This design was run with modified .lib files in place of the original ASAP7 PDK's. Gate delays, capacitances and power were changed (see the excerpt below), so these are not the results of the original ASAP7. The PDK's .lef, .gds and wire RC files are unchanged.

[src/rtl/cdb_arbiter.sv]
// cdb_arbiter: round-robin arbiter and broadcast register for the common data bus.
//
// Each cycle, if the broadcast register is open (empty or being accepted) and no flush is
// pending, one requesting producer is granted combinationally. Its tag/data/exception are
// captured into the broadcast register at the next rising edge.
//
// Ports:
//   clk                  clock, rising edge
//   rst_n                synchronous active-low reset
//   req_i                per-producer broadcast request
//   tag_in_i             packed per-producer destination tags (producer i at [i*TAG_WIDTH +: TAG_WIDTH])
//   data_in_i            packed per-producer results (producer i at [i*DATA_WIDTH +: DATA_WIDTH])
//   exception_in_i       per-producer exception flag
//   grant_o              one-hot-or-zero grant, same cycle as req_i
//   flush_i              kills the pending broadcast
//   cdb_ready_i          consumers accept the current broadcast this cycle
//   cdb_valid_o / cdb_tag_o / cdb_data_o / cdb_exception_o   registered broadcast
//   perf_conflict_cnt_o  count of grants issued while two or more producers requested
//
// Build option: define CDB_ARB_PERF_EN to include the conflict counter; otherwise the
// counter output is tied to zero.

module cdb_arbiter #(
    parameter int unsigned N_PROD     = 4,
    parameter int unsigned TAG_WIDTH  = 6,
    parameter int unsigned DATA_WIDTH = 32
) (
    input  logic                         clk,
    input  logic                         rst_n,
    input  logic [N_PROD-1:0]            req_i,
    input  logic [N_PROD*TAG_WIDTH-1:0]  tag_in_i,
    input  logic [N_PROD*DATA_WIDTH-1:0] data_in_i,
    input  logic [N_PROD-1:0]            exception_in_i,
    output logic [N_PROD-1:0]            grant_o,
    input  logic                         flush_i,
    input  logic                         cdb_ready_i,
    output logic                         cdb_valid_o,
    output logic [TAG_WIDTH-1:0]         cdb_tag_o,
    output logic [DATA_WIDTH-1:0]        cdb_data_o,
    output logic                         cdb_exception_o,
    output logic [15:0]                  perf_conflict_cnt_o
);

    localparam int unsigned PtrW = (N_PROD > 1) ? $clog2(N_PROD) : 1;
    // One extra bit so rr_ptr + offset cannot overflow before the wrap correction.
    localparam int unsigned SumW = PtrW + 1;

    logic [PtrW-1:0]       rr_ptr_q, rr_ptr_d;
    logic                  cdb_valid_q, cdb_valid_d;
    logic [TAG_WIDTH-1:0]  cdb_tag_q, cdb_tag_d;
    logic [DATA_WIDTH-1:0] cdb_data_q, cdb_data_d;
    logic                  cdb_exc_q, cdb_exc_d;

    logic                  open;
    logic                  found;
    logic [N_PROD-1:0]     grant;
    logic [PtrW-1:0]       grant_idx;
    logic [PtrW-1:0]       ptr_nxt;
    logic [SumW-1:0]       sum;

    // Round-robin search starting at rr_ptr_q, wrapping at N_PROD-1.
    always_comb begin
        open      = !cdb_valid_q || cdb_ready_i;
        grant     = '0;
        grant_idx = '0;
        found     = 1'b0;
        sum       = '0;
        // Gating on rst_n keeps grant zero during reset.
        if (rst_n && !flush_i && open) begin
            for (int k = 0; k < N_PROD; k++) begin
                sum = {1'b0, rr_ptr_q} + SumW'(k);
                if (sum >= SumW'(N_PROD)) begin
                    sum = sum - SumW'(N_PROD);
                end
                if (!found && req_i[sum[PtrW-1:0]]) begin
                    found            = 1'b1;
                    grant_idx        = sum[PtrW-1:0];
                    grant[grant_idx] = 1'b1;
                end
            end
        end
    end

    assign grant_o = grant;
    assign ptr_nxt = (grant_idx == PtrW'(N_PROD - 1)) ? '0 : grant_idx + 1'b1;

    always_comb begin
        rr_ptr_d    = rr_ptr_q;
        cdb_valid_d = cdb_valid_q;
        cdb_tag_d   = cdb_tag_q;
        cdb_data_d  = cdb_data_q;
        cdb_exc_d   = cdb_exc_q;
        if (flush_i) begin
            // Payload may hold; only validity is killed.
            cdb_valid_d = 1'b0;
        end else if (open) begin
            if (found) begin
                rr_ptr_d    = ptr_nxt;
                cdb_valid_d = 1'b1;
                cdb_tag_d   = tag_in_i[int'(grant_idx)*TAG_WIDTH +: TAG_WIDTH];
                cdb_data_d  = data_in_i[int'(grant_idx)*DATA_WIDTH +: DATA_WIDTH];
                cdb_exc_d   = exception_in_i[grant_idx];
            end else begin
                cdb_valid_d = 1'b0;
            end
        end
    end

    always_ff @(posedge clk) begin
        if (!rst_n) begin
            rr_ptr_q    <= '0;
            cdb_valid_q <= 1'b0;
            cdb_tag_q   <= '0;
            cdb_data_q  <= '0;
            cdb_exc_q   <= 1'b0;
        end else begin
            rr_ptr_q    <= rr_ptr_d;
            cdb_valid_q <= cdb_valid_d;
            cdb_tag_q   <= cdb_tag_d;
            cdb_data_q  <= cdb_data_d;
            cdb_exc_q   <= cdb_exc_d;
        end
    end

    assign cdb_valid_o     = cdb_valid_q;
    assign cdb_tag_o       = cdb_tag_q;
    assign cdb_data_o      = cdb_data_q;
    assign cdb_exception_o = cdb_exc_q;

`ifdef CDB_ARB_PERF_EN
    logic [15:0] perf_q, perf_d;

    // Saturating count of contested grants.
    always_comb begin
        perf_d = perf_q;
        if (found && ($countones(req_i) >= 2) && (perf_q != 16'hFFFF)) begin
            perf_d = perf_q + 16'd1;
        end
    end

    always_ff @(posedge clk) begin
        if (!rst_n) begin
            perf_q <= '0;
        end else begin
            perf_q <= perf_d;
        end
    end

    assign perf_conflict_cnt_o = perf_q;
`else
    assign perf_conflict_cnt_o = '0;
`endif

endmodule

[config.mk]
export PLATFORM = asap7
export DESIGN_NAME = cdb_arbiter
export DESIGN_NICKNAME = d
export VERILOG_FILES = /design/src/rtl/cdb_arbiter.sv
export SDC_FILE = /design/constraint.sdc
export NUM_CORES = 1
export LEC_CHECK = 0
export ABC_AREA = 1
export ABC_CLOCK_PERIOD_IN_PS = 490
export BC_NLDM_LIB_FILES = /design/modified/asap7sc7p5t_AO_RVT_FF_nldm_211120.lib /design/modified/asap7sc7p5t_INVBUF_RVT_FF_nldm_220122.lib /design/modified/asap7sc7p5t_OA_RVT_FF_nldm_211120.lib /design/modified/asap7sc7p5t_SIMPLE_RVT_FF_nldm_211120.lib /design/modified/asap7sc7p5t_SEQ_RVT_FF_nldm_220123.lib
export BUFFER_PORTS_ARGS = -buffer_cell BUFx2_ASAP7_75t_R
export CAP_MARGIN = 10
export CORE_MARGIN = 2
export CORE_UTILIZATION = 45
export CORNER = BC
export CTS_BUF_LIST = BUFx8_ASAP7_75t_R
export DETAILED_ROUTE_END_ITERATION = 12
export HOLD_SLACK_MARGIN = 10.0
export MAX_ROUTING_LAYER = M5
export PLACE_DENSITY_LB_ADDON = 0.3
export SYNTH_ARGS = -nofsm -noshare
export SYNTH_HDL_FRONTEND = slang
export SYNTH_SLANG_ARGS = --single-unit
[constraint.sdc]
# times in ps, capacitances in fF
create_clock -name clk -period 490 [get_ports clk]
set_input_delay 98 -clock clk [delete_from_list [all_inputs] [get_ports clk]]
set_output_delay 98 -clock clk [all_outputs]
set_load 1 [all_outputs]
[asap7_excerpts/config.mk]
# From asap7/config.mk (excerpt)
# A value set with ?= is a default, which the design's own settings replace.
export DONT_USE_CELLS          = *x1p*_ASAP7* *xp*_ASAP7*
export DONT_USE_CELLS          += SDF* ICG*
export PLACE_DENSITY ?= 0.60
export MIN_ROUTING_LAYER       ?= M2
export MIN_CLK_ROUTING_LAYER   ?= M4
export MAX_ROUTING_LAYER       ?= M7
[asap7_excerpts/tech.lef]
# From asap7/lef/asap7_tech_1x_201209.lef (excerpt)
LAYER M2
  TYPE ROUTING ;
  DIRECTION HORIZONTAL ;
  WIDTH 0.018 ;
  PITCH 0.045 0.036 ;
END M2
LAYER M3
  TYPE ROUTING ;
  DIRECTION VERTICAL ;
  PITCH 0.036 ;
  WIDTH 0.018 ;
END M3
LAYER M4
  TYPE ROUTING ;
  DIRECTION HORIZONTAL ;
  PITCH 0.048 ;
  WIDTH 0.024 ;
END M4
LAYER M5
  TYPE ROUTING ;
  DIRECTION VERTICAL ;
  PITCH 0.048 ;
  WIDTH 0.024 ;
END M5
LAYER M6
  TYPE ROUTING ;
  DIRECTION HORIZONTAL ;
  PITCH 0.064 ;
  WIDTH 0.032 ;
END M6
LAYER M7
  TYPE ROUTING ;
  DIRECTION VERTICAL ;
  PITCH 0.064 ;
  WIDTH 0.032 ;
  TYPE ROUTING ;
  DIRECTION VERTICAL ;
END M7
# From asap7/lef/asap7sc7p5t_28_R_1x_220121a.lef (excerpt)
SITE asap7sc7p5t
  CLASS CORE ;
  SIZE 0.054 BY 0.270 ;
END asap7sc7p5t
[asap7_excerpts/setRC.tcl]
# From asap7/setRC.tcl (excerpt)
# Resistance in kohm and capacitance in fF, per um of wire. Final timing uses extracted values instead.
set_layer_rc -layer M2 -resistance 4.62311E-02 -capacitance 1.84542E-01
set_layer_rc -layer M3 -resistance 3.63251E-02 -capacitance 1.53955E-01
set_layer_rc -layer M4 -resistance 2.03083E-02 -capacitance 1.89434E-01
set_layer_rc -layer M5 -resistance 1.93005E-02 -capacitance 1.71593E-01
set_layer_rc -layer M6 -resistance 1.18619E-02 -capacitance 1.76146E-01
set_layer_rc -layer M7 -resistance 1.25311E-02 -capacitance 1.47030E-01
set_wire_rc -signal -resistance 3.23151E-02 -capacitance 1.73323E-01
set_wire_rc -clock -resistance 5.13971E-02 -capacitance 1.44549E-01
[asap7_excerpts/modified/cells.lib]
/* modified .lib (not the original values) */
/* Excerpt of the modified library that the flow read. It holds, for a selection of cell families,
   the type with the most instances after synthesis of the first run. Some cells of the worst setup
   path after synthesis of the first run are included. Some of that path's arcs have their delay
   table, with only the index points near the path's slews and loads. The other tables are samples,
   cut to their first index points. Units and nominal conditions, the same in each file, are given
   once. Everything else is left out. */
/* /design/modified/asap7sc7p5t_AO_RVT_FF_nldm_211120.lib (modified) */
library (asap7sc7p5t_AO_RVT_FF_nldm_211120) {
  delay_model : table_lookup;
  capacitive_load_unit (1,ff);
  leakage_power_unit : "1pW";
  time_unit : "1ps";
  voltage_unit : "1V";
  nom_voltage : 0.77;
  lu_table_template (delay_template_7x7_x1) {
    variable_1 : input_net_transition;
    variable_2 : total_output_net_capacitance;
  }
  power_lut_template (power_template_7x7_x1) {
    variable_1 : input_transition_time;
    variable_2 : total_output_net_capacitance;
  }
  cell (AOI21x1_ASAP7_75t_R) {
    area : 0.11664;
    leakage_power () {
      value : 162.393;
    }
    pin (Y) {
      direction : output;
      function : "(!A1 * !B) + (!A2 * !B)";
      max_capacitance : 23.04;
      timing () {
        related_pin : "A2";
        timing_sense : negative_unate;
        timing_type : combinational;
        cell_rise (delay_template_7x7_x1) {
          index_1 ("5, 10");
          index_2 ("5.76, 11.52, 23.04");
          values ( \
            "24.5405, 42.0454, 77.0408", \
            "26.0024, 43.5842, 78.5494" \
          );
        }
      }
      internal_power () {
        related_pin : "B";
        when : "(!A1 * !A2)";
        rise_power (power_template_7x7_x1) {
          index_1 ("5, 10");
          index_2 ("0.36, 0.72");
          values ( \
            "0.354032, 0.359244", \
            "0.348074, 0.350966" \
          );
        }
      }
    }
    pin (A1) {
      direction : input;
      capacitance : 1.50015;
    }
    pin (A2) {
      direction : input;
      capacitance : 1.31862;
    }
    pin (B) {
      direction : input;
      capacitance : 1.50236;
    }
  }
}
/* /design/modified/asap7sc7p5t_INVBUF_RVT_FF_nldm_220122.lib (modified) */
library (asap7sc7p5t_INVBUF_RVT_FF_nldm_211120) {
  lu_table_template (delay_template_7x7_x1) {
    variable_1 : input_net_transition;
    variable_2 : total_output_net_capacitance;
  }
  cell (BUFx2_ASAP7_75t_R) {
    area : 0.0729;
    leakage_power () {
      value : 248.759;
    }
    pin (Y) {
      direction : output;
      function : "A";
      max_capacitance : 92.16;
    }
    pin (A) {
      direction : input;
      capacitance : 0.755925;
    }
  }
  cell (BUFx6f_ASAP7_75t_R) {
    area : 0.1458;
    pin (Y) {
      direction : output;
      function : "A";
      max_capacitance : 184.32;
      timing () {
        related_pin : "A";
        timing_sense : positive_unate;
        timing_type : combinational;
        cell_fall (delay_template_7x7_x1) {
          index_1 ("20, 40");
          index_2 ("2.88, 5.76, 11.52, 23.04");
          values ( \
            "22.8524, 25.1377, 28.905, 35.6457", \
            "28.988, 31.4001, 35.3421, 42.2282" \
          );
        }
      }
    }
    pin (A) {
      direction : input;
      capacitance : 1.74644;
    }
  }
  cell (INVx1_ASAP7_75t_R) {
    area : 0.04374;
    leakage_power () {
      value : 62.9493;
    }
    pin (Y) {
      direction : output;
      function : "!A";
      max_capacitance : 46.08;
      timing () {
        related_pin : "A";
        timing_sense : negative_unate;
        timing_type : combinational;
        cell_rise (delay_template_7x7_x1) {
          index_1 ("5, 10");
          index_2 ("0.72, 1.44");
          values ( \
            "7.36173, 10.1609", \
            "9.45669, 12.5445" \
          );
        }
      }
    }
    pin (A) {
      direction : input;
      capacitance : 0.683716;
    }
  }
}
/* /design/modified/asap7sc7p5t_OA_RVT_FF_nldm_211120.lib (modified) */
library (asap7sc7p5t_OA_RVT_FF_nldm_211120) {
  lu_table_template (delay_template_7x7_x1) {
    variable_1 : input_net_transition;
    variable_2 : total_output_net_capacitance;
  }
  cell (OA211x2_ASAP7_75t_R) {
    area : 0.11664;
    leakage_power () {
      value : 171.397;
    }
    pin (Y) {
      direction : output;
      function : "(A1 * B * C) + (A2 * B * C)";
      max_capacitance : 92.16;
      timing () {
        related_pin : "A1";
        timing_sense : positive_unate;
        timing_type : combinational;
        cell_rise (delay_template_7x7_x1) {
          index_1 ("5, 10");
          index_2 ("1.44, 2.88");
          values ( \
            "30.9744, 35.5896", \
            "33.2459, 37.708" \
          );
        }
      }
    }
    pin (A1) {
      direction : input;
      capacitance : 0.568224;
    }
    pin (A2) {
      direction : input;
      capacitance : 0.59894;
    }
    pin (B) {
      direction : input;
      capacitance : 0.458868;
    }
    pin (C) {
      direction : input;
      capacitance : 0.469624;
    }
  }
}
/* /design/modified/asap7sc7p5t_SIMPLE_RVT_FF_nldm_211120.lib (modified) */
library (asap7sc7p5t_SIMPLE_RVT_FF_nldm_250407) {
  lu_table_template (delay_template_7x7) {
    variable_1 : input_net_transition;
    variable_2 : total_output_net_capacitance;
  }
  power_lut_template (power_template_7x7) {
    variable_1 : input_transition_time;
    variable_2 : total_output_net_capacitance;
  }
  cell (AND2x2_ASAP7_75t_R) {
    area : 0.08748;
    cell_leakage_power : 200.143;
    leakage_power () {
      value : 200.143;
    }
    pin (Y) {
      direction : output;
      function : "(A * B)";
      max_capacitance : 92.16;
      timing () {
        related_pin : "A";
        timing_sense : positive_unate;
        timing_type : combinational;
        cell_fall (delay_template_7x7) {
          index_1 ("20, 40");
          index_2 ("1.44, 2.88");
          values ( \
            "20.0139, 22.2938", \
            "25.3324, 27.713" \
          );
        }
      }
    }
    pin (A) {
      direction : input;
      capacitance : 0.757806;
    }
    pin (B) {
      direction : input;
      capacitance : 0.773195;
    }
  }
  cell (NAND2x1_ASAP7_75t_R) {
    area : 0.08748;
    cell_leakage_power : 121.218;
    leakage_power () {
      value : 121.218;
    }
    pin (Y) {
      direction : output;
      function : "(!A) + (!B)";
      max_capacitance : 46.08;
      timing () {
        related_pin : "A";
        timing_sense : negative_unate;
        timing_type : combinational;
        cell_rise (delay_template_7x7) {
          index_1 ("5, 10");
          index_2 ("0.72, 1.44, 2.88");
          values ( \
            "8.68553, 10.9281, 15.2872", \
            "10.5213, 12.7772, 17.166" \
          );
        }
      }
    }
    pin (A) {
      direction : input;
      capacitance : 1.60768;
    }
    pin (B) {
      direction : input;
      capacitance : 1.61002;
    }
  }
  cell (NOR2x1_ASAP7_75t_R) {
    area : 0.08748;
    cell_leakage_power : 89.4522;
    leakage_power () {
      value : 89.4522;
    }
    pin (Y) {
      direction : output;
      function : "(!A * !B)";
      max_capacitance : 46.08;
      internal_power () {
        related_pin : "B";
        rise_power (power_template_7x7) {
          index_1 ("5, 10");
          index_2 ("0.72, 1.44");
          values ( \
            "0.623571, 0.637982", \
            "0.607549, 0.6195" \
          );
        }
      }
    }
    pin (A) {
      direction : input;
      capacitance : 1.51432;
    }
    pin (B) {
      direction : input;
      capacitance : 1.53482;
    }
  }
  cell (NOR2x2_ASAP7_75t_R) {
    area : 0.1458;
    pin (Y) {
      direction : output;
      function : "(!A * !B)";
      max_capacitance : 92.16;
      timing () {
        related_pin : "B";
        timing_sense : negative_unate;
        timing_type : combinational;
        cell_fall (delay_template_7x7) {
          index_1 ("10, 20");
          index_2 ("2.88, 5.76, 11.52");
          values ( \
            "9.92167, 13.7287, 21.1086", \
            "12.4772, 17.0065, 24.4933" \
          );
        }
      }
    }
    pin (A) {
      direction : input;
      capacitance : 2.93055;
    }
    pin (B) {
      direction : input;
      capacitance : 3.09495;
    }
  }
  cell (OR5x1_ASAP7_75t_R) {
    area : 0.11664;
    cell_leakage_power : 114.348;
    leakage_power () {
      value : 114.348;
    }
    pin (Y) {
      direction : output;
      function : "(A) + (B) + (C) + (D) + (E)";
      max_capacitance : 46.08;
      timing () {
        related_pin : "A";
        timing_sense : positive_unate;
        timing_type : combinational;
        cell_rise (delay_template_7x7) {
          index_1 ("5, 10");
          index_2 ("0.72, 1.44");
          values ( \
            "20.6838, 24.3793", \
            "23.3048, 26.9998" \
          );
        }
      }
    }
    pin (A) {
      direction : input;
      capacitance : 0.669461;
    }
    pin (B) {
      direction : input;
      capacitance : 0.616524;
    }
    pin (C) {
      direction : input;
      capacitance : 0.614159;
    }
    pin (D) {
      direction : input;
      capacitance : 0.614638;
    }
    pin (E) {
      direction : input;
      capacitance : 0.662746;
    }
  }
  cell (TIELOx1_ASAP7_75t_R) {
    area : 0.04374;
    cell_leakage_power : 2.20918;
    leakage_power () {
      value : 2.20918;
    }
    pin (L) {
      direction : output;
      function : "0";
    }
  }
}
/* /design/modified/asap7sc7p5t_SEQ_RVT_FF_nldm_220123.lib (modified) */
library (asap7sc7p5t_SEQ_RVT_FF_nldm_220123) {
  lu_table_template (delay_template_7x7) {
    variable_1 : input_net_transition;
    variable_2 : total_output_net_capacitance;
  }
  power_lut_template (passive_power_template_7x1) {
    variable_1 : input_transition_time;
  }
  cell (DFFHQNx1_ASAP7_75t_R) {
    area : 0.2916;
    leakage_power () {
      value : 313.452;
    }
    pin (QN) {
      direction : output;
      function : "IQN";
      max_capacitance : 46.08;
      timing () {
        related_pin : "CLK";
        timing_sense : non_unate;
        timing_type : rising_edge;
        cell_fall (delay_template_7x7) {
          index_1 ("5, 10");
          index_2 ("1.44, 2.88");
          values ( \
            "59.4097, 68.9987", \
            "61.9464, 71.5377" \
          );
        }
      }
    }
    pin (CLK) {
      direction : input;
      capacitance : 0.595091;
      internal_power () {
        when : "(!D * !QN)";
        fall_power (passive_power_template_7x1) {
          index_1 ("5, 10, 20");
          values ( \
            "0.905123, 0.897817, 0.891314" \
          );
        }
      }
    }
    pin (D) {
      direction : input;
      capacitance : 0.708339;
    }
    ff (IQN,IQNN) {
      clocked_on : "CLK";
      next_state : "!D";
    }
  }
}
(results with the modified .lib)
-- The excerpt's cells in the synthesized netlist of the first run
- instances and area (library cell ; number ; area (um^2)):
    NOR2x1 ; 131 ; 11.460
    INVx1 ; 130 ; 5.686
    AOI21x1 ; 124 ; 14.463
    NAND2x1 ; 45 ; 3.937
    DFFHQNx1 ; 42 ; 12.247
    BUFx2 ; 40 ; 2.916
    NOR2x2 ; 11 ; 1.604
    AND2x2 ; 9 ; 0.787
    BUFx6f ; 6 ; 0.875
    OA211x2 ; 2 ; 0.233
    OR5x1 ; 1 ; 0.117
    TIELOx1 ; 1 ; 0.044
    other types (13) ; 153 ; 20.660
    all cells ; 695 ; 75.029

-- Slew, load and delay along the worst setup path after synthesis of the first run
OpenSTA, ideal clock, no wires.
- kind: reg-to-output
- clock arrival at the launching flip-flop: 0.0 ps
- arcs (library cell ; timing arc ; transitions ; input transition (ps) ; load (fF) ; cell delay (ps) ; arrival at the output (ps)):
    DFFHQNx1 ; CLK -> QN ; rise -> fall ; 0.0 ; 1.74 ; 58.9 ; 58.9
    BUFx6f ; A -> Y ; fall -> fall ; 31.4 ; 11.44 ; 32.5 ; 91.4
    BUFx12f ; A -> Y ; fall -> fall ; 19.2 ; 16.34 ; 27.3 ; 118.7
    NOR2x2 ; A -> Y ; fall -> rise ; 16.7 ; 3.09 ; 12.6 ; 131.2
    NOR2x2 ; B -> Y ; rise -> fall ; 17.8 ; 3.09 ; 12.2 ; 143.4
    NOR2x1 ; B -> Y ; fall -> rise ; 14.3 ; 2.22 ; 13.7 ; 157.2
    NOR2x1 ; A -> Y ; rise -> fall ; 20.4 ; 4.98 ; 23.7 ; 180.9
    AND2x2 ; A -> Y ; fall -> fall ; 32.8 ; 2.06 ; 24.4 ; 205.3
    AOI21x1 ; A2 -> Y ; fall -> rise ; 9.6 ; 7.13 ; 30.1 ; 235.4
    AND2x4 ; B -> Y ; rise -> rise ; 67.2 ; 3.41 ; 25.1 ; 260.5
    BUFx12f ; A -> Y ; rise -> rise ; 10.7 ; 24.63 ; 26.3 ; 286.8
    BUFx12f ; A -> Y ; rise -> rise ; 25.1 ; 31.25 ; 33.2 ; 320.0
    AND2x4 ; A -> Y ; rise -> rise ; 31.0 ; 2.28 ; 17.8 ; 337.8
- arrival: 337.8 ps
- data required time: 392.0 ps
- slack: 54.2 ps

(results with the modified .lib)
==> results.yml, run 1 <==
min_path:
  min_from: "data_in_i[53]"
  hold_class: "input port to register"
  min_path_cells: 5
  whs_endpoint: "cdb_data_o[21]$_SDFFE_PN0P_"
yosys:
  synth_top_area_share_pct: 19.3
  synth_adder_area_share_pct: 0
  synth_xor_area_share_pct: 0
  ys_ff_latch: 42
  avgSynthCellArea_um2: 0.108
  ys_warn_count: 1
  yosys.cell_types.count: 25
  synth_comb_area_leader: "simple AND/OR/NAND/NOR gates"
  synth-simple-area-share_pct: 41.5
  synth_compound_area_share_pct: 24.7
  synth_cells: 695
  ys_seq_area_share_pct: 16.3
  netlist_top_cells_area: "AOI21x1, DFFHQNx1, NOR2x1"
  synth_largest_area_cell: "AOI21x1"
  syn_area_um2: 75.0
layout:
  fillers: 955
  post-route-util_pct: 55.8
  drive_gt1_share_pct: 35.4
  multiInputGateArea_um2: 49.8
  regArea_um2: 12.3
  syn2layout_area_growth_pct: 21.4
  final_common_cell: "BUFx2"
  diodes: 0
  final_cell_mix: "BUFx2, NOR2x1, INVx1"
  final_nets: 1049
  stdcell_area_um2: 91.1
timing:
  hold_viol_final: 0
  fin_crit_sh_pct: 97.7
  setup_viol: 0
  tns_ps: 0
  worst_hold_slack_ps: 77.3
  maxSlewHeadroom_pct: 37.9
  worst_pin_slew_ps: 199
  skew_ps: 2.32
  finalMaxSlewViolations: 0
  period_needed_ps: 479
  fmax_ghz: 2.09
pwr:
  power_w: 0.000690
  seqPwrFrac_pct: 27.6
  peakVddDrop_mv: 2.22
  power_leakage_nw: 117
  switchingPower_w: 0.000314
  internal_power_w: 0.000376
  power_density_mw_per_mm2: 7580
  power.share.clock_pct: 15.7
  pwr-share-comb_pct: 56.6
  sw_frac_of_total_pct: 45.5
setup_path:
  r2r_end: "cdb_data_o[13]$_SDFFE_PN0P_"
  r2r-start: "rr_ptr_q[0]$_SDFFE_PN0P_"
  cp_max_fo: 7
  worst-r2r-setup-slack_ps: 14
  cp-end-kind: "output port"
  r2r_cells: 13
  cp.required_ps: 392
  crit_type: "register to output port"
  arrival_ps: 381
  cp-start-kind: "register"
clocking:
  tritoncts: "done"
  clkTransAtPathRegs_ps: 20
  clk_latency_ps: 55
  hold_buffers: 0
  clkSinkCount: 42
  cts_root_buffer: "BUFx8"
  h-tree-depth: 2
  cts_made_buffers: 5
  clk_path_buf_depth: 2
global_routing:
  grt_pass1_vias: 5763
  grt_usage_pct: 10.3
  grt_pass1_wl_um: 2890
  grt_max_degree: 79
  grt_overflow_total: 0
routing:
  postRouteAntennaNets: 0
  wl_per_cell_um: 1.97
  drt_wl_total_um: 1930
  drt-initial-drc-count: 105
  drc: 0
  via_per_inst: 6.09
  drtPass1Iterations: 3
  vias: 5966
status:
  status: "finished clean"
placement:
  dp.final_hpwl_um: 1490
  placed_area_um2: 88.4
  portBuffers: 207
  globalplace.congestion: 0.602
die:
  dieHeight_um: 16.9
  io_pins: 224
  core.rowCount: 47
  dieArea_um2: 286
  dieWidth_um: 16.9
  coreArea_um2: 163
  start_util_pct: 46.0
job:
  drv_cap: 0
==> synthesized netlist by cell type (all sizes together) <==
| cell | n |
|---|---|
| AND2 | 11 |
| AOI211 | 1 |
| OR3 | 1 |
| BUF | 65 |
| DFFHQN | 42 |
| INV | 133 |
| OR5 | 1 |
| NOR2 | 142 |
| AO21 | 42 |
| TIELO | 1 |
| AND4 | 2 |
| AOI21 | 124 |
| NAND2 | 88 |
| NAND3 | 40 |
| OA211 | 2 |
==> flip-flops by register name, summed over array words and instances (netlist names) <==
signal / flops
cdb_exception_o: 1
cdb_tag_o: 6
rr_ptr_q: 2
cdb_data_o: 32
cdb_valid_o: 1
==> final cells by class <==
class	instances	area share, %
multi-input cells	454	54.6
clock buffers	5	0.960
clock inverters	3	0.192
inverters	133	6.53
well taps	94	3.01
repair buffers	233	20.4
tie cells	16	0.768
flip-flops and latches	42	13.5
==> metrics by stage <==
step	std cells	setup slack [ps]
4_1_cts	973	3.83
3_3_place_gp	962	29.9
2_1_floorplan	710	54.2
3_5_place_dp	962	4.90
5_1_grt	980	-0.0795
6_report	980	11.1
==> power groups by stage <==
stage                     registers (W)  clock network, W  logic, W
after detailed placement       0.000197                 0  0.000373
after global placement         0.000197                 0  0.000371
final                          0.000191          0.000108  0.000391
after global routing           0.000191          0.000115  0.000406
after CTS                      0.000191          0.000111  0.000375
after floorplan                0.000194                 0  0.000328
==> per-layer routing <==
layer,global-route usage [%],vias to the layer above,wire length (µm)
M1,-,2469,-
M2,17.2,2954,729
M3,13.1,393,762
M4,3.30,150,208
M5,5.75,0,226
M6,-,0,0
M7,-,-,0
==> how the worst max path moves through the flow <==
stage | end | slack [ps] | start
6_report | grant_o[3] | 11 | rr_ptr_q[0]$_SDFFE_PN0P_
4_1_cts | cdb_tag_o[2]$_SDFFE_PN0P_ | 4 | rr_ptr_q[0]$_SDFFE_PN0P_
5_1_grt | grant_o[3] | -0.08 | rr_ptr_q[0]$_SDFFE_PN0P_
3_3_place_gp | grant_o[3] | 30 | req_i[3]
3_5_place_dp | cdb_tag_o[2]$_SDFFE_PN0P_ | 5 | rr_ptr_q[1]$_SDFFE_PN0P_
2_1_floorplan | grant_o[1] | 54 | rr_ptr_q[0]$_SDFFE_PN0P_
==> worst max-delay path: stages (launching register included) <==
cell,delay (ps)
DFFHQNx1,78
BUFx6f,33
BUFx6f,23
AND2x2,20
NOR2x2,14
NOR2x1,14
NOR2x1,27
AND2x2,24
AOI21x1,19
AND2x6,29
INVx2,11
NOR2x1,9
BUFx2,20
==> cell families after synthesis <==
logic type             after synthesis
flip-flops                          42
AO/OA/AOI/OAI                      169
buffers and inverters              198
other                                1
AND/OR/NAND/NOR                    285
==> what timing repair did <==
| action | CTS | global route |
|---|---|---|
| pin swaps | 1 | 19 |
| resized for setup | 3 | 17 |
| endpoints found under the setup margin | 15 | 32 |
| setup buffers | 3 | 5 |
| hold endpoints to repair | 0 | 0 |
| cloned | 0 | 2 |
Note: power is estimated with default switching activity, not from simulation.
==> run 2: changes to the inputs <==
--- a/config.mk
+++ b/config.mk
@@ -5,11 +5,11 @@
 export SDC_FILE = /design/constraint.sdc
 export NUM_CORES = 1
 export LEC_CHECK = 0
-export ABC_AREA = 1
 export ABC_CLOCK_PERIOD_IN_PS = 490
 export BC_NLDM_LIB_FILES = /design/modified/asap7sc7p5t_AO_RVT_FF_nldm_211120.lib /design/modified/asap7sc7p5t_INVBUF_RVT_FF_nldm_220122.lib /design/modified/asap7sc7p5t_OA_RVT_FF_nldm_211120.lib /design/modified/asap7sc7p5t_SIMPLE_RVT_FF_nldm_211120.lib /design/modified/asap7sc7p5t_SEQ_RVT_FF_nldm_220123.lib
 export BUFFER_PORTS_ARGS = -buffer_cell BUFx2_ASAP7_75t_R
 export CAP_MARGIN = 10
+export CORE_ASPECT_RATIO = 0.5
 export CORE_MARGIN = 2
 export CORE_UTILIZATION = 45
 export CORNER = BC
(results with the modified .lib)
==> run 2 against run 1 <==
Effect of this change: utilization increased by 7.2 points; combinational power is 58% lower; clock power hardly changed; hold slack worse by 7.0 ps; highest routed layer unchanged; wire length fell by 17%; critical endpoint is now grant_o[1].
==> results.yml, run 2 <==
yosys:
  ys_warn_count: 1
  synth_xor_area_share_pct: 0.355
  yosys.cell_types.count: 24
  ys_seq_area_share_pct: 27.1
  synth-simple-area-share_pct: 13.4
  ys_ff_latch: 42
  synth_largest_area_cell: "DFFHQNx1"
  synth_cells: 385
  synth_comb_area_leader: "compound AO/OA/AOI/OAI gates"
  synthArstFlopShare_pct: 0
  synth_compound_area_share_pct: 44.3
  netlist_top_cells_area: "DFFHQNx1, OA21x2, AO221x1"
  avgSynthCellArea_um2: 0.117
  synth_common_cells: "OA21x2, BUFx2, INVx1"
  syn_area_um2: 45.2
  synthFlopType: "DFFHQNx1"
  synth_most_common_cell: "OA21x2"
  synth_adder_area_share_pct: 0
  synth_top_area_share_pct: 27.1
clocking:
  clkTransAtPathRegs_ps: 19
  clk_latency_ps: 53
  h-tree-depth: 2
  clk_path_buf_depth: 2
  cts_made_buffers: 5
  cts_setup_buffers: 0
  clkSinkCount: 42
  cts_resized: 0
  cts_root_buffer: "BUFx8"
  tritoncts: "done"
  hold_buffers: 0
layout:
  syn2layout_area_growth_pct: 32.8
  fillers: 580
  drive_gt1_share_pct: 57.3
  instances_no_fill: 614
  largest_reg_flops: 32
  final_nets: 729
  regArea_um2: 12.2
  diodes: 0
  multiInputGateArea_um2: 26.2
  final_cell_mix: "BUFx2, OA21x2, INVx1"
  final_common_cell: "BUFx2"
routing:
  drt-initial-drc-count: 128
  wl_per_cell_um: 2.61
  vias: 4665
  via_per_inst: 7.60
  postRouteAntennaNets: 0
  drt_wl_total_um: 1610
  drtPass1Iterations: 4
  drc: 0
die:
  io_pins: 224
  start_util_pct: 47.5
  core.rowCount: 25
  dieArea_um2: 201
  dieHeight_um: 11.1
  coreArea_um2: 95.1
  dieWidth_um: 18.2
timing:
  fin_crit_sh_pct: 91.6
  finalMaxSlewViolations: 0
  hold_viol_final: 0
  setup_viol: 0
  period_needed_ps: 449
  worst_pin_slew_ps: 128
  grt_setup_unrepaired: "false"
  fmax_ghz: 2.23
  worst_slack_ps: 41.2
  tns_ps: 0
  skew_ps: 2.02
  maxSlewHeadroom_pct: 60.0
setup_path:
  slowest_stage: "DFFHQNx1"
  arrival_ps: 351
  cp_max_fo: 13
  path_delay_family: "flip-flops"
  worst_path_largest_cell_delay_ps: 102
  crit_chain: "INVx2, AO21x1, AO221x2, OR3x1, INVx1, BUFx2"
  crit_type: "register to output port"
  cp-start-kind: "register"
  cp.buffers_inverters: 3
  cp-end-kind: "output port"
  cp.required_ps: 392
pwr:
  peakVddDrop_mv: 2.30
  power_leakage_nw: 76.0
  power_density_mw_per_mm2: 7740
global_routing:
  grt_max_degree: 58
  grt_overflow_total: 0
  grt_pass1_wl_um: 2340
  grt_pass1_vias: 4466
  grt_usage_pct: 12.0
job:
  drv_cap: 0
placement:
  dp.final_hpwl_um: 1250
  portBuffers: 207
  dp.cells: 608
  post-place-ws_ps: 86.6
  globalplace.congestion: 0.605
status:
  status: "finished clean"
min_path:
  hold_class: "register to register"
-- run 2: area by class of cell --
cell class                 instances  area share [%]
inverter                          47            3.45
tie                               16            1.17
tap                               50            2.43
sequential                        42            20.4
clock buffer                       6            1.75
multi-input combinational        234            43.7
timing repair buffer             219            27.1
-- run 2: per-stage QoR --
step           instance area [µm²]  hold slack [ps]  power [W]  utilization, %
4_1_cts                       60.0             70.8   0.000466            63.1
3_3_place_gp                  58.8             69.5   0.000359            61.8
3_5_place_dp                  58.9             70.1   0.000360            62.0
2_1_floorplan                 45.8             71.9   0.000307               -
5_1_grt                       60.0             72.3   0.000478            63.1
6_report                      60.0             70.3   0.000464            63.1
-- run 2: path summary, 6_finish.rpt --
kind                         startpoint                          end  slack, ps  cells past startpoint
min          cdb_data_o[6]$_SDFFE_PN0P_   cdb_data_o[6]$_SDFFE_PN0P_         70                      2
max            rr_ptr_q[1]$_SDFFE_PN0P_                   grant_o[1]         41                      6
min reg2reg  cdb_data_o[6]$_SDFFE_PN0P_   cdb_data_o[6]$_SDFFE_PN0P_         70                      2
max reg2reg    rr_ptr_q[1]$_SDFFE_PN0P_  cdb_data_o[21]$_SDFFE_PN0P_        111                      6
-- run 2: worst min-delay path, delay by kind of cell, from the launching register on --
family                 cells  cell delay [ps]
AO/OA/AOI/OAI              1               19
buffers and inverters      1               12
flip-flops                 1               60
-- run 2: metal layers --
layer	global-route usage, %	routed length, µm	vias up
M2	18.8	514	2286
M6	-	0	0
M3	15.1	617	441
M5	6.91	203	0
M7	-	0	-
M1	-	-	1813
M4	5.17	270	125
-- run 2: cell families (layout without fill, tap and decap cells) --
logic type      Yosys count  after routing
compound gates          172            172
buf+inv                 108            272
simple gates             61             61
flops                    42             42
other cells               1             16
xor+xnor                  1              1
-- run 2: power breakdown --
group,total [W],leakage (nW),switching (W),internal [W]
combinational,0.000166,59.4,0.0000809,0.0000848
sequential,0.000189,14.0,0.00000503,0.000184
clock,0.000110,2.61,0.0000488,0.0000609
total,0.000464,76.0,0.000135,0.000330
==> run 3: changes to the inputs <==
--- a/config.mk
+++ b/config.mk
@@ -7,7 +7,6 @@
 export LEC_CHECK = 0
 export ABC_CLOCK_PERIOD_IN_PS = 490
 export BC_NLDM_LIB_FILES = /design/modified/asap7sc7p5t_AO_RVT_FF_nldm_211120.lib /design/modified/asap7sc7p5t_INVBUF_RVT_FF_nldm_220122.lib /design/modified/asap7sc7p5t_OA_RVT_FF_nldm_211120.lib /design/modified/asap7sc7p5t_SIMPLE_RVT_FF_nldm_211120.lib /design/modified/asap7sc7p5t_SEQ_RVT_FF_nldm_220123.lib
-export BUFFER_PORTS_ARGS = -buffer_cell BUFx2_ASAP7_75t_R
 export CAP_MARGIN = 10
 export CORE_ASPECT_RATIO = 0.5
 export CORE_MARGIN = 2
@@ -15,6 +14,7 @@
 export CORNER = BC
 export CTS_BUF_LIST = BUFx8_ASAP7_75t_R
 export DETAILED_ROUTE_END_ITERATION = 12
+export DONT_BUFFER_PORTS = 1
 export HOLD_SLACK_MARGIN = 10.0
 export MAX_ROUTING_LAYER = M5
 export PLACE_DENSITY_LB_ADDON = 0.3
(results with the modified .lib)
==> run 3 against run 2 <==
Effect of this change: combinational power fell by 28%; global-route usage down 0.48 points; cell area is 25% lower; worst setup slack worse by 4.5 ps; wire length is 2.4% lower; clock power shrank 9%; non-clock buffer count shrank 210; sequential share of layout area grew 6.9 points; flip-flop and latch count did not move; maximum frequency down 0.99%.
==> results.yml, run 3 (synthesis results as in run 2) <==
die:
  io_pins: 224
  dieArea_um2: 201
  start_util_pct: 47.5
  core.rowCount: 25
  dieHeight_um: 11.1
  coreArea_um2: 95.1
  dieWidth_um: 18.2
setup_path:
  critPathCapture: "grant_o[1]"
  r2r_cells: 6
  worst-r2r-setup-slack_ps: 85
  r2r_end: "cdb_data_o[11]$_SDFFE_PN0P_"
  cp_max_fo: 28
  cp.buffers_inverters: 2
  r2r-start: "rr_ptr_q[1]$_SDFFE_PN0P_"
  path_depth: 5
  startpoint: "rr_ptr_q[1]$_SDFFE_PN0P_"
  cp-end-kind: "output port"
  path_delay_family: "flip-flops"
  cp.required_ps: 392
  worst_path_largest_cell_delay_ps: 102
  crit_type: "register to output port"
  cp-start-kind: "register"
  slowest_stage: "DFFHQNx1"
  crit_chain: "INVx2, AO21x1, AO221x2, OR3x1, INVx1"
  arrival_ps: 355
timing:
  period_needed_ps: 453
  fin_crit_sh_pct: 92.5
  tns_ps: 0
  finalMaxSlewViolations: 0
  setup_viol: 0
  fmax_ghz: 2.21
  worst_pin_slew_ps: 185
  skew_ps: 1.99
  maxSlewHeadroom_pct: 42.2
  grt_setup_unrepaired: "false"
  hold_viol_final: 0
placement:
  dp.final_hpwl_um: 1220
  portBuffers: 0
  globalplace.congestion: 0.596
min_path:
  min_from: "rst_n"
  hold_class: "input port to register"
layout:
  final_cell_mix: "OA21x2, INVx1, DFFHQNx1"
  post-route-util_pct: 47.1
  final_nets: 519
  largest_reg_flops: 32
  final_common_cell: "OA21x2"
  fillers: 491
  syn2layout_area_growth_pct: -0.710
  drive_gt1_share_pct: 31.5
  diodes: 0
clocking:
  tritoncts: "done"
  clkTransAtPathRegs_ps: 17
  cts_setup_buffers: 0
  clk_path_buf_depth: 2
  cts_made_buffers: 5
  clkSinkCount: 42
  cts_resized: 0
  h-tree-depth: 2
  hold_buffers: 0
  cts_root_buffer: "BUFx8"
  clk_latency_ps: 53
pwr:
  power_density_mw_per_mm2: 9100
  power_leakage_nw: 49.3
  peakVddDrop_mv: 2.09
routing:
  drt_wl_total_um: 1570
  drc: 0
  via_per_inst: 9.90
  vias: 4011
  drt-initial-drc-count: 139
  postRouteAntennaNets: 0
  drtPass1Iterations: 4
  wl_per_cell_um: 3.87
job:
  drv_cap: 0
global_routing:
  grt_max_degree: 57
  grt_pass1_wl_um: 2200
  grt_pass1_vias: 3770
  grt_overflow_total: 0
  grt_usage_pct: 11.5
status:
  status: "finished clean"
-- run 3: cell types whose count changed in the layout (fill, tap and decap cells not counted) --
cell,previous run,this run
BUFx2,207,0
BUFx3,10,3
BUFx6f,2,5
INVx1,46,48
BUFx10,0,1
BUFx8,6,5
-- run 3: where the power goes --
| group | internal [W] | switching, W | total [W] |
|---|---|---|---|
| clock network | 0.0000523 | 0.0000478 | 0.000100 |
| registers | 0.000184 | 0.00000509 | 0.000189 |
| logic | 0.0000501 | 0.0000687 | 0.000119 |
-- run 3: how the worst min path moves through the flow --
stage                     cells after the start                           to
after global placement                        2   cdb_data_o[8]$_SDFFE_PN0P_
after global routing                          2     rr_ptr_q[0]$_SDFFE_PN0P_
after floorplan                               2  cdb_data_o[10]$_SDFFE_PN0P_
after CTS                                     2     rr_ptr_q[0]$_SDFFE_PN0P_
after detailed placement                      2  cdb_data_o[10]$_SDFFE_PN0P_
final                                         2     rr_ptr_q[0]$_SDFFE_PN0P_
-- run 3: per-layer routing --
metal  track usage (%)  vias to the layer above  routed length (µm)
M1                   -                     1394                   -
M2                16.3                     1977                 441
M3                15.1                      506                 591
M4                6.13                      134                 316
M5                6.71                        0                 217
M6                   -                        0                   0
M7                   -                        -                   0
-- run 3: worst reg2reg max path, delay by kind of cell, from the launching register on --
kind                   cells  stage delay, ps
AO/OA/AOI/OAI              3             132
buffers and inverters      2              85
flip-flops                 1             102
AND/OR/NAND/NOR            1              86
-- run 3: stage by stage --
step | setup slack (ps) | hold WS [ps] | total power, W | instance area [µm²] | instances
3_5_place_dp | 87.8 | 76.1 | 0.000313 | 43.9 | 398
2_1_floorplan | 94.7 | 71.9 | 0.000307 | 45.8 | 400
3_3_place_gp | 96.0 | 75.6 | 0.000308 | 43.4 | 395
4_1_cts | 36.3 | 56.3 | 0.000409 | 44.8 | 405
6_report | 36.7 | 58.1 | 0.000408 | 44.8 | 405
5_1_grt | 27.9 | 56.1 | 0.000419 | 44.8 | 405
-- run 3: final cells by class --
class / instances / area [µm²] / area share (%)
multi-input cells: 234 / 26.2 / 58.5
flip-flops and latches: 42 / 12.2 / 27.3
inverters: 47 / 2.07 / 4.62
well taps: 50 / 1.46 / 3.25
repair buffers: 9 / 1.20 / 2.67
clock buffers: 5 / 0.875 / 1.95
tie cells: 16 / 0.700 / 1.56
clock inverters: 2 / 0.0875 / 0.195
